File: config.mk
export PLATFORM = asap7
export DESIGN_NAME = mem_arbiter
export DESIGN_NICKNAME = d
export VERILOG_FILES = /design/src/rtl/mem_arbiter.sv
export SDC_FILE = /design/constraint.sdc
export NUM_CORES = 1
export LEC_CHECK = 0
export ABC_AREA = 1
export BUFFER_PORTS_ARGS = -buffer_cell BUFx2_ASAP7_75t_R
export CAP_MARGIN = 10
export CELL_PAD_IN_SITES_DETAIL_PLACEMENT = 1
export CELL_PAD_IN_SITES_GLOBAL_PLACEMENT = 1
export CORE_UTILIZATION = 40
export CORNER = BC
export DETAILED_ROUTE_END_ITERATION = 8
export PLACE_DENSITY_LB_ADDON = 0.1
export REMOVE_ABC_BUFFERS = 1
export SYNTH_ARGS = -nofsm -noshare
export SYNTH_HDL_FRONTEND = slang
export SYNTH_SLANG_ARGS = --single-unit
File: constraint.sdc
# times in ps, capacitances in fF
create_clock -name clk -period 220 [get_ports clk]
set_clock_uncertainty 10 [all_clocks]
set_input_delay 22 -clock clk [delete_from_list [all_inputs] [get_ports clk]]
set_output_delay 22 -clock clk [all_outputs]
set_load 1 [all_outputs]
File: src/rtl/mem_arbiter.sv
// mem_arbiter: shares one single-ported, variable-latency memory between the
// instruction-fetch port and the data port. Data wins conflicts, but a streak
// counter forces a fetch grant after MAX_DM_STREAK back-to-back data grants
// while fetch is waiting.
module mem_arbiter #(
    parameter int unsigned DATA_WIDTH    = 32,
    parameter int unsigned ADDR_WIDTH    = 32,
    parameter int unsigned MAX_DM_STREAK = 4
) (
    input  logic                      clk,
    input  logic                      rst,
    input  logic                      if_req,
    input  logic [ADDR_WIDTH-1:0]     if_addr,
    output logic [DATA_WIDTH-1:0]     if_rdata,
    output logic                      if_valid,
    input  logic                      dm_req,
    input  logic                      dm_we,
    input  logic [ADDR_WIDTH-1:0]     dm_addr,
    input  logic [DATA_WIDTH-1:0]     dm_wdata,
    input  logic [DATA_WIDTH/8-1:0]   dm_wstrb,
    output logic [DATA_WIDTH-1:0]     dm_rdata,
    output logic                      dm_valid,
    output logic                      mem_req,
    output logic                      mem_we,
    output logic [ADDR_WIDTH-1:0]     mem_addr,
    output logic [DATA_WIDTH-1:0]     mem_wdata,
    output logic [DATA_WIDTH/8-1:0]   mem_wstrb,
    input  logic [DATA_WIDTH-1:0]     mem_rdata,
    input  logic                      mem_ready,
    output logic                      busy
);

    localparam int unsigned STRB_W   = DATA_WIDTH / 8;
    localparam int unsigned STREAK_W = $clog2(MAX_DM_STREAK + 1);
    localparam logic [STREAK_W-1:0] STREAK_MAX = STREAK_W'(MAX_DM_STREAK);

    typedef enum logic [1:0] {
        ST_IDLE = 2'd0,
        ST_BUSY = 2'd1,
        ST_RESP = 2'd2
    } state_t;

    state_t                r_state;
    state_t                w_state_nxt;
    logic                  w_grant_dm;
    logic                  w_grant_if;
    logic                  w_complete;

    logic                  r_owner_dm;
    logic [STREAK_W-1:0]   r_streak;
    logic                  r_mem_req;
    logic                  r_mem_we;
    logic [ADDR_WIDTH-1:0] r_mem_addr;
    logic [DATA_WIDTH-1:0] r_mem_wdata;
    logic [STRB_W-1:0]     r_mem_wstrb;
    logic [DATA_WIDTH-1:0] r_if_rdata;
    logic [DATA_WIDTH-1:0] r_dm_rdata;
    logic                  r_if_valid;
    logic                  r_dm_valid;

    assign mem_req   = r_mem_req;
    assign mem_we    = r_mem_we;
    assign mem_addr  = r_mem_addr;
    assign mem_wdata = r_mem_wdata;
    assign mem_wstrb = r_mem_wstrb;
    assign if_rdata  = r_if_rdata;
    assign dm_rdata  = r_dm_rdata;
    assign if_valid  = r_if_valid;
    assign dm_valid  = r_dm_valid;
    assign busy      = (r_state != ST_IDLE);

    // State register
    always_ff @(posedge clk) begin
        if (rst) begin
            r_state <= ST_IDLE;
        end else begin
            r_state <= w_state_nxt;
        end
    end

    // Next state, grant decision and memory-completion decode
    always_comb begin
        w_state_nxt = r_state;
        w_grant_dm  = 1'b0;
        w_grant_if  = 1'b0;
        w_complete  = 1'b0;
        case (r_state)
            ST_IDLE: begin
                // Data wins unless fetch has waited through a full streak
                w_grant_dm = dm_req && !(if_req && (r_streak == STREAK_MAX));
                w_grant_if = if_req && !w_grant_dm;
                if (w_grant_dm || w_grant_if) begin
                    w_state_nxt = ST_BUSY;
                end
            end
            ST_BUSY: begin
                if (mem_ready) begin
                    w_complete  = 1'b1;
                    w_state_nxt = ST_RESP;
                end
            end
            ST_RESP: begin
                w_state_nxt = ST_IDLE;
            end
            default: begin
                w_state_nxt = ST_IDLE;
            end
        endcase
    end

    // Memory request registers: loaded on grant, held through BUSY
    always_ff @(posedge clk) begin
        if (rst) begin
            r_mem_req   <= 1'b0;
            r_mem_we    <= 1'b0;
            r_mem_addr  <= '0;
            r_mem_wdata <= '0;
            r_mem_wstrb <= '0;
            r_owner_dm  <= 1'b0;
        end else if (w_grant_dm) begin
            r_mem_req   <= 1'b1;
            r_mem_we    <= dm_we;
            r_mem_addr  <= dm_addr;
            r_mem_wdata <= dm_wdata;
            r_mem_wstrb <= dm_we ? dm_wstrb : '0;
            r_owner_dm  <= 1'b1;
        end else if (w_grant_if) begin
            r_mem_req   <= 1'b1;
            r_mem_we    <= 1'b0;
            r_mem_addr  <= if_addr;
            r_mem_wdata <= '0;
            r_mem_wstrb <= '0;
            r_owner_dm  <= 1'b0;
        end else if (w_complete) begin
            r_mem_req   <= 1'b0;
        end
    end

    // Response capture into the owner's rdata and one-cycle valid pulse
    always_ff @(posedge clk) begin
        if (rst) begin
            r_if_rdata <= '0;
            r_dm_rdata <= '0;
            r_if_valid <= 1'b0;
            r_dm_valid <= 1'b0;
        end else begin
            r_if_valid <= w_complete && !r_owner_dm;
            r_dm_valid <= w_complete && r_owner_dm;
            if (w_complete && r_owner_dm) begin
                r_dm_rdata <= mem_rdata;
            end
            if (w_complete && !r_owner_dm) begin
                r_if_rdata <= mem_rdata;
            end
        end
    end

    // Consecutive data grants while fetch waits; saturating
    always_ff @(posedge clk) begin
        if (rst) begin
            r_streak <= '0;
        end else if (w_grant_dm) begin
            if (!if_req) begin
                r_streak <= '0;
            end else if (r_streak != STREAK_MAX) begin
                r_streak <= r_streak + STREAK_W'(1);
            end
        end else if (w_grant_if) begin
            r_streak <= '0;
        end
    end

endmodule

==> summary.txt, run 1 <==
Run status
  • Outcome: finished, violations left
  • Failing checks: negative setup slack

Floorplan
  • Die width: 18.1 µm
  • Die area: 329 µm²
  • Row count: 59
  • Starting Density: 40.6%
  • # IOs: 275
  • Chip Height: 18.1 µm
  • Core ar.: 256 µm²

Route
  • DR WL/cell: 2.18 µm
  • Routed vias: 10308
  • DRC errors left: 0
  • 1st-iter DRT viols: 91
  • DRT antenna net count: 0
  • Router iterations before antenna repair: 4
  • Detailed Route WL: 3790 µm
  • DR vias/cell: 5.94

Clock tree
  • CTS sink cnt: 142
  • H-Tree Depth: 4
  • Clock-pin slew on the worst setup and hold paths: 14 ps
  • Root buffer cell: BUFx4
  • CTS max path bufs: 2
  • CTS tree: done
  • Worst-skew pair later-pin latency: 62 ps
  • CTS buffer count: 17

Timing
  • Worst-Margin Slew: 143 ps
  • Fin Setup TNS: -0.765 ps
  • Final setup violation count: 1
  • Final Cycle Share: 100%
  • Hold Worst Slack: 1.86 ps
  • Fmax: 4530 MHz
  • PnR worst setup slack: -0.765 ps
  • Final Hold Vio Count: 0
  • Relative slew slack: 55.3%
  • Slew Viols, Final: 0
  • Post-route minimum period: 221 ps

Logic synthesis
  • Flop and latch count out of synthesis: 142
  • Share of the synthesized area in the top cell type: 39.8%
  • Syn avg cell area: 0.129 µm²
  • Yosys top cell by area: DFFHQNx1
  • Seq/Total Area, Yosys: 39.8%
  • Synth area leaders: DFFHQNx1 40%, AOI21x1 12%, NOR2x1 11%
  • Count of different cell masters after synthesis: 23
  • Post-Syn Instances: 808
  • YS warnings: 1
  • Post-synthesis cell area: 104 µm²

Final layout
  • Post-Route Utilization: 66.6%
  • Register Area: 41.4 µm²
  • Commonest non-fill, non-tap cell in the layout: BUFx2
  • Area of the multi-input gates: 51.2 µm²
  • Most frequent cells in the layout: 800 x BUFx2, 142 x DFFHQNx1, 141 x INVx1
  • Nets@finish: 1743
  • Area Growth Syn to Fin: 63.9%
  • Layout cell share with drive strength beyond 1: 58.0%
  • Fillers: 2279
  • Ant diodes: 0

Run
  • MaxCap Viol Count: 0

Critical path
  • Worst path max stage delay: 45 ps
  • Most common cell on crit path: BUFx2
  • Top delay family on crit path: buffers and inverters
  • Crit-path max FO: 32
  • Critical path arrival: 266 ps
  • CP max-delay cell: DFFHQNx1
  • Buf/Inv on CP: 4
  • Setup crit end kind: flop
  • Startpoint Class: flop
  • CP Class: flop to flop
  • Cell chain of the critical path: NAND2x2, NOR2x1, NAND2x2, BUFx6f, AOI21x1, BUFx2, AOI21x1, BUFx2, BUFx2
  • Required @ worst endpoint: 266 ps

Pwr
  • Static leakage: 105 nW
  • PwrDens: 17800 nW/µm²
  • Largest vdd supply drop: 9.90 mV
  • Final Power: 3.03 mW

Hold path
  • Hold Crit Class: input pin to flop

Placement
  • Setup slack at placement: 31.9 ps
  • HPWL Detailed: 1830 µm
  • IO buf count: 274
  • GP Congestion: 0.528

GRT
  • GR Overflow Total: 0
  • Number of global-route vias before repair: 8912
  • Pin count of the biggest net entering global routing: 43
  • GRT Overall Usage: 10.5%
  • First-pass GRT wire length: 4410 µm
==> cell type report <==
type                            instances  share of cell area (%)
Multi-Input combinational cell        472                    30.0
Inverter                              145                    3.80
Clock buffer                           21                    2.45
Sequential cell                       142                    24.3
Clock inverter                         11                    1.17
Tap cell                              118                    2.02
Timing Repair Buffer                  827                    36.3
==> sequential cells by signal (all words and copies together) (netlist names), 2 cells and up <==
register and count:
dm_rdata 32, if_rdata 32, mem_addr 32, mem_wdata 32
mem_wstrb 4, r_streak 3, r_state 2
==> report_power, final <==
group	switching, mW	internal [mW]	total (mW)
combinational	0.467	0.429	0.895
clock	0.465	0.572	1.04
sequential	0.0257	1.07	1.10
total	0.957	2.07	3.03
==> tightest hold or removal path: cells and delay by family <==
kind            cells  cell delay (ps)
simple gates        1                6
buf+inv             4               49
compound gates      1                9
==> routing by layer <==
layer / routed length [µm] / global-route usage (%) / vias up / share of wire [%]
M7: 0 / 0 / - / 0
M6: 0 / 0 / 0 / 0
M3: 2060 / 22.2 / 582 / 54
M4: 299 / 4.63 / 193 / 7.9
M2: 1250 / 21.1 / 5489 / 33
M5: 183 / 3.49 / 0 / 4.8
M1: - / - / 4044 / -
==> synth_stat cells, drive strengths merged <==
cell,count
INV,145
OA21,1
OAI21,98
AO21,2
BUF,49
DFFHQN,142
OR2,1
AND2,8
AND3,1
NAND2,117
NOR3,1
AOI21,106
NOR2,137
==> what timing repair did <==
| action | in CTS | in global routing |
|---|---|---|
| hold buffers | 244 | 280 |
| setup buffers | 0 | 1 |
| hold endpoints to repair | 140 | 108 |
| endpoints found under the setup margin | 0 | 5 |
| resized for setup | 0 | 2 |
==> worst paths after layout <==
kind | slack (ps) | startpoint | depth (start not counted) | endpoint
setup / recovery | -0.8 | r_state[1] | 9 | mem_addr[4]
hold / removal | 2 | mem_rdata[18] | 6 | dm_rdata[18]
setup reg to reg | -0.8 | r_state[1] | 9 | mem_addr[4]
hold reg to reg | 38 | dm_rdata[28] | 3 | dm_rdata[28]
==> cells by family (layout without fill, tap and decap cells) <==
| family | count (synthesis) | after routing | share of synthesized area [%] |
|---|---|---|---|
| AOI/OAI and AO/OA | 207 | 207 | 23.1 |
| buffers and inverters | 194 | 1004 | 11.0 |
| DFF | 142 | 142 | 39.8 |
| and+or+nand+nor | 265 | 265 | 26.1 |
==> through the flow <==
stage,instance area (µm²),std cells
4_1_cts,150,1455
3_5_place_dp,126,1179
3_3_place_gp,126,1179
5_1_grt,171,1736
2_1_floorplan,99.1,759
6_report,171,1736
(Power assumes the default switching activity.)
==> run 2, diff against run 1 <==
- CORE_UTILIZATION: 40 -> 36
- clock period: 220 -> 180 ps (I/O delays scaled with it)
==> summary.txt, run 2 (same netlist as run 1, synthesis figures left out) <==
Run status
  • Outcome: finished, violations left (unchanged)
  • Failing checks: negative hold slack, negative setup slack (was negative setup slack)

Timing
  • Hold Worst Slack: -14.2 ps (was 1.86 ps)
  • Final Hold Vio Count: 12 (was 0)
  • Final setup violation count: 18 (was 1)
  • PnR worst setup slack: -8.99 ps (was -0.765 ps)
  • Slew Viols, Final: 0 (unchanged)
  • Post-route minimum period: 189 ps (was 221 ps)
  • Relative slew slack: 55.3% (about the same)
  • Final Cycle Share: 105% (was 100%)
  • Fmax: 5290 MHz (was 4530 MHz)
  • Worst-Margin Slew: 143 ps (about the same)

Clock tree
  • CTS sink cnt: 142 (unchanged)
  • CTS buffer count: 17 (unchanged)
  • H-Tree Depth: 4 (unchanged)
  • CTS tree: done (unchanged)
  • Root buffer cell: BUFx4 (unchanged)
  • Worst-skew pair later-pin latency: 62 ps (about the same)
  • Clock-pin slew on the worst setup and hold paths: 13 ps (was 14 ps)
  • CTS max path bufs: 2 (unchanged)

Pwr
  • Static leakage: 106 nW (was 105 nW)
  • Largest vdd supply drop: 8.06 mV (was 9.90 mV)
  • PwrDens: 21500 nW/µm² (was 17800 nW/µm²)
  • Final Power: 3.76 mW (was 3.03 mW)

Route
  • Detailed Route WL: 3830 µm (was 3790 µm)
  • M2 WL: 1300 µm (was 1250 µm)
  • M3 wire len: 2070 µm (was 2060 µm)
  • DR WL M4: 271 µm (was 299 µm)
  • Router iterations before antenna repair: 3 (was 4)
  • DR WL/cell: 2.16 µm (was 2.18 µm)
  • Routed vias: 10428 (was 10308)
  • DRC errors left: 0 (unchanged)
  • DRT antenna net count: 0 (unchanged)
  • 1st-iter DRT viols: 109 (was 91)
  • DR vias/cell: 5.87 (was 5.94)

Floorplan
  • Chip Height: 19.0 µm (was 18.1 µm)
  • Die width: 19.0 µm (was 18.1 µm)
  • # IOs: 275 (unchanged)
  • Core ar.: 284 µm² (was 256 µm²)
  • Row count: 62 (was 59)
  • Starting Density: 36.7% (was 40.6%)
  • Die area: 361 µm² (was 329 µm²)

Final layout
  • Layout cell share with drive strength beyond 1: 59.0% (was 58.0%)
  • Commonest non-fill, non-tap cell in the layout: BUFx2 (unchanged)
  • Post-Route Utilization: 61.5% (was 66.6%)
  • Most frequent cells in the layout: 821 x BUFx2, 141 x INVx1, 141 x DFFHQNx1 (was 800 x BUFx2, 142 x DFFHQNx1, 141 x INVx1)
  • Fin area: 175 µm² (was 171 µm²)
  • Fillers: 2415 (was 2279)
  • Area Growth Syn to Fin: 67.6% (was 63.9%)
  • Nets@finish: 1779 (was 1743)
  • Ant diodes: 0 (unchanged)
  • Final non-filler cell total: 1778 (was 1736)

Critical path
  • Reg2reg path depth: 6 (was 9)
  • CP Class: flop to flop (unchanged)
  • Cell chain of the critical path: NAND2x2, NOR2x1, NAND2x2, BUFx10, AOI21x1, AOI21x1 (was NAND2x2, NOR2x1, NAND2x2, BUFx6f, AOI21x1, BUFx2, AOI21x1, BUFx2, BUFx2)
  • Critical path arrival: 228 ps (was 266 ps)
  • Crit-path max FO: 32 (unchanged)
  • Setup crit end kind: flop (unchanged)
  • Top delay family on crit path: flip-flops (was buffers and inverters)
  • Startpoint Class: flop (unchanged)
  • Worst path max stage delay: 46 ps (was 45 ps)
  • Crit Reg-Reg Startpoint: r_state[1] (unchanged)
  • CP max-delay cell: DFFHQNx1 (unchanged)
  • Reg2reg setup slack: -9 ps (was -0.8 ps)
  • R2R Path End: mem_addr[30] (was mem_addr[4])
  • Required @ worst endpoint: 219 ps (was 266 ps)
  • Buf/Inv on CP: 1 (was 4)

Placement
  • GP Congestion: 0.528 (about the same)
  • Placement Cell Area: 128 µm² (was 126 µm²)
  • HPWL Detailed: 1940 µm (was 1830 µm)
  • Number of instances in the placed design: 1198 (was 1179)
  • IO buf count: 274 (unchanged)

Hold path
  • Worst hold start: if_addr[3] (was mem_rdata[18])
  • Hold Crit Class: input pin to flop (unchanged)
  • Hold Path Depth: 5 (was 6)
  • Hold EP: mem_addr[3] (was dm_rdata[18])

GRT
  • Pin count of the biggest net entering global routing: 43 (unchanged)
  • Number of global-route vias before repair: 8909 (was 8912)
  • First-pass GRT wire length: 4410 µm (unchanged)
  • GR Overflow Total: 0 (unchanged)
  • GRT Overall Usage: 9.50% (was 10.5%)

Run
  • MaxCap Viol Count: 0 (unchanged)
[run 2: changes by cell type in the layout (fill, tap and decap cells not counted), sizes merged]
cell     change
CKINVDC      -1
BUF         +37
[run 2: area by class of cell]
cell class	count	area [µm²]	share of cell area [%]
Inverter	145	6.49	3.72
Timing Repair Buffer	863	65.5	37.5
Clock inverter	10	1.69	0.969
Clock buffer	22	4.67	2.67
Sequential cell	142	41.4	23.7
Tap cell	124	3.62	2.07
Multi-Input combinational cell	472	51.2	29.3
[run 2: layer usage]
layer / global-route usage, % / vias to the layer above / share of wire (%)
M7: 0 / - / 0
M6: 0 / 0 / 0
M5: 3.26 / 0 / 5.0
M4: 4.51 / 179 / 7.1
M3: 19.6 / 566 / 54
M2: 19.1 / 5567 / 34
M1: - / 4116 / -
[run 2: worst reg2reg max path: stages (launching register included)]
cell	delay (ps)
DFFHQNx1	46
NAND2x2	16
NOR2x1	13
NAND2x2	16
BUFx10	22
AOI21x1	39
AOI21x1	14
[run 2: metrics by stage]
step                TNS [ps]  hold slack, ps  setup slack [ps]
global route           -94.1           -16.1             -8.58
global placement           0            25.2              6.15
CTS                        0           -42.3              4.07
floorplan             -15470            2.73              -176
finish                 -75.0           -14.2             -8.99
detailed placement         0            25.5              4.35
[run 2: power breakdown]
group	leakage (nW)	total, mW	internal (mW)	switching, mW
clock network	5.34	1.34	0.774	0.566
registers	23.2	1.34	1.31	0.0300
logic	77.7	1.08	0.514	0.564
total	106	3.76	2.60	1.16
[run 2: repair_timing]
item                       in CTS  in global routing
setup endpoints to repair       0                 22
resized for setup               0                  3
hold buffers                  248                298
setup buffers                   0                  2
hold endpoints to repair      140                100
[run 2: worst max path at each step]
stage / from / cells past startpoint / slack, ps / end
after global routing: r_state[1] / 7 / -9 / mem_wdata[3]
after detailed placement: r_state[1] / 7 / 4 / mem_wdata[8]
after global placement: r_state[1] / 6 / 6 / mem_addr[7]
final: r_state[1] / 6 / -9 / mem_addr[30]
after CTS: r_streak[2] / 8 / 4 / mem_wdata[2]
after floorplan: r_state[1] / 5 / -176 / mem_wdata[0]
==> run 3, diff against run 2 <==
- CORE_ASPECT_RATIO: not set -> 1.25
==> summary.txt, run 3 (same netlist as run 1, synthesis figures left out) <==
Critical path
  • CP max-delay cell: DFFHQNx1 (unchanged)
  • Setup crit end kind: flop (unchanged)
  • Worst path max stage delay: 43 ps (was 46 ps)
  • Startpoint Class: flop (unchanged)
  • Crit-path max FO: 32 (unchanged)
  • Required @ worst endpoint: 221 ps (was 219 ps)
  • CP Class: flop to flop (unchanged)
  • Reg2reg setup slack: -9 ps (about the same)
  • Crit Reg-Reg Startpoint: r_state[0] (was r_state[1])
  • Cell chain of the critical path: NAND2x2, NOR2x1, NAND2x2, BUFx10, AOI21x1, BUFx2, AOI21x1 (was NAND2x2, NOR2x1, NAND2x2, BUFx10, AOI21x1, AOI21x1)
  • Buf/Inv on CP: 2 (was 1)
  • Critical path arrival: 231 ps (was 228 ps)
  • Top delay family on crit path: simple AND/OR/NAND/NOR gates (was flip-flops)
  • Reg2reg path depth: 7 (was 6)
  • R2R Path End: mem_addr[26] (was mem_addr[30])

Pwr
  • Largest vdd supply drop: 8.30 mV (was 8.06 mV)
  • PwrDens: 21500 nW/µm² (about the same)
  • Static leakage: 107 nW (was 106 nW)

Hold path
  • Hold EP: mem_addr[0] (was mem_addr[3])
  • Worst hold start: dm_addr[0] (was if_addr[3])
  • Hold Crit Class: input pin to flop (unchanged)
  • Hold Path Depth: 5 (unchanged)

Route
  • 1st-iter DRT viols: 121 (was 109)
  • Detailed Route WL: 3840 µm (was 3830 µm)
  • M3 wire len: 2070 µm (about the same)
  • Router iterations before antenna repair: 2 (was 3)
  • DRT antenna net count: 0 (unchanged)
  • Routed vias: 10459 (was 10428)
  • M2 WL: 1250 µm (was 1300 µm)
  • DRC errors left: 0 (unchanged)
  • DR vias/cell: 5.78 (was 5.87)
  • DR WL M4: 301 µm (was 271 µm)
  • DR WL/cell: 2.12 µm (was 2.16 µm)

Run status
  • Failing checks: negative hold slack, negative setup slack (unchanged)
  • Outcome: finished, violations left (unchanged)

Placement
  • Setup slack at placement: 1.31 ps (was 4.35 ps)
  • HPWL Detailed: 1900 µm (was 1940 µm)
  • IO buf count: 274 (unchanged)
  • GP Congestion: 0.546 (was 0.528)
  • Placement Cell Area: 128 µm² (about the same)

Floorplan
  • Row count: 70 (was 62)
  • Die width: 17.2 µm (was 19.0 µm)
  • Die area: 362 µm² (was 361 µm²)
  • Chip Height: 21.0 µm (was 19.0 µm)
  • # IOs: 275 (unchanged)
  • Core ar.: 287 µm² (was 284 µm²)
  • Starting Density: 36.3% (was 36.7%)

Timing
  • Fin Setup TNS: -81.2 ps (was -75.0 ps)
  • Worst-Margin Slew: 92.7 ps (was 143 ps)
  • Post-route minimum period: 189 ps (about the same)
  • Relative slew slack: 71.0% (was 55.3%)
  • Slew Viols, Final: 0 (unchanged)
  • Final setup violation count: 18 (unchanged)
  • Fmax: 5280 MHz (was 5290 MHz)
  • PnR worst setup slack: -9.49 ps (was -8.99 ps)
  • RSZ-0062 raised after global routing: true
  • Hold Worst Slack: -11.8 ps (was -14.2 ps)
  • Final Hold Vio Count: 6 (was 12)
  • Final Cycle Share: 105% (about the same)

Clock tree
  • Clock-pin slew on the worst setup and hold paths: 11 ps (was 13 ps)
  • H-Tree Depth: 4 (unchanged)
  • Worst-skew pair later-pin latency: 62 ps (about the same)
  • CTS sink cnt: 142 (unchanged)
  • Root buffer cell: BUFx4 (unchanged)
  • CTS max path bufs: 2 (unchanged)
  • CTS buffer count: 17 (unchanged)
  • CTS tree: done (unchanged)

Final layout
  • Post-Route Utilization: 61.2% (was 61.5%)
  • Fin area: 175 µm² (about the same)
  • Ant diodes: 0 (unchanged)
  • Commonest non-fill, non-tap cell in the layout: BUFx2 (unchanged)
  • Most frequent cells in the layout: 828 x BUFx2, 142 x DFFHQNx1, 141 x INVx1 (was 821 x BUFx2, 141 x INVx1, 141 x DFFHQNx1)
  • Nets@finish: 1794 (was 1779)
  • Area Growth Syn to Fin: 68.4% (was 67.6%)
  • Layout cell share with drive strength beyond 1: 59.3% (was 59.0%)

GRT
  • GR Overflow Total: 0 (unchanged)
  • Number of global-route vias before repair: 8945 (was 8909)
  • Pin count of the biggest net entering global routing: 43 (unchanged)
  • GRT Overall Usage: 9.33% (was 9.50%)
  • First-pass GRT wire length: 4340 µm (was 4410 µm)

Run
  • MaxCap Viol Count: 0 (unchanged)
## run 3: cell types whose count changed in the layout (fill, tap and decap cells not counted), sizes merged
cell | previous run | this run
INV | 152 | 150
CKINVDC | 3 | 0
BUF | 885 | 905
## run 3: metrics by stage
step / instances / power, mW
floorplan: 759 / 1.90
global placement: 1217 / 2.15
detailed placement: 1217 / 2.15
CTS: 1501 / 3.59
global route: 1809 / 3.86
finish: 1809 / 3.77
## run 3: power breakdown
part           internal (mW)  leakage [nW]  switching [mW]
registers               1.31          23.1          0.0302
clock network          0.831          5.32           0.508
logic                  0.523          78.6           0.568
## run 3: worst min-delay path, delay by kind of cell
kind / cells / cell delay (ps)
buf+inv: 3 / 37
simple gates: 1 / 9
compound gates: 1 / 7
## run 3: what timing repair did
item                                   CTS  global route
pin swaps                                0             1
endpoints found under the hold margin  141           105
hold buffers                           251           302
cloned                                   0             1
gates resized for setup                  0             7
setup buffers                            1             5
setup endpoints to repair                1            25
## run 3: routing by layer
metal	GRT usage, %	up-vias
M5	3.05	2
M6	0	0
M3	19.5	540
M7	0	-
M4	4.29	174
M2	18.6	5597
M1	-	4146
## run 3: area by class of cell
type,instances,area [µm²]
Multi-Input combinational cell,472,51.2
Tap cell,140,4.08
Fill cell,2432,111
Clock buffer,27,5.32
Clock inverter,5,0.423
Sequential cell,142,41.4
Inverter,145,6.50
Timing Repair Buffer,878,66.4
## run 3: worst max path at each step
stage	start	end	slack [ps]	cells past startpoint
final	r_state[0]	mem_addr[26]	-9	7
after floorplan	r_state[1]	mem_wdata[0]	-176	5
after global placement	r_state[1]	mem_wdata[9]	4	7
after detailed placement	r_state[1]	mem_wdata[2]	1	7
after global routing	r_state[0]	mem_addr[15]	-17	7
after CTS	r_state[1]	busy	0.9	3
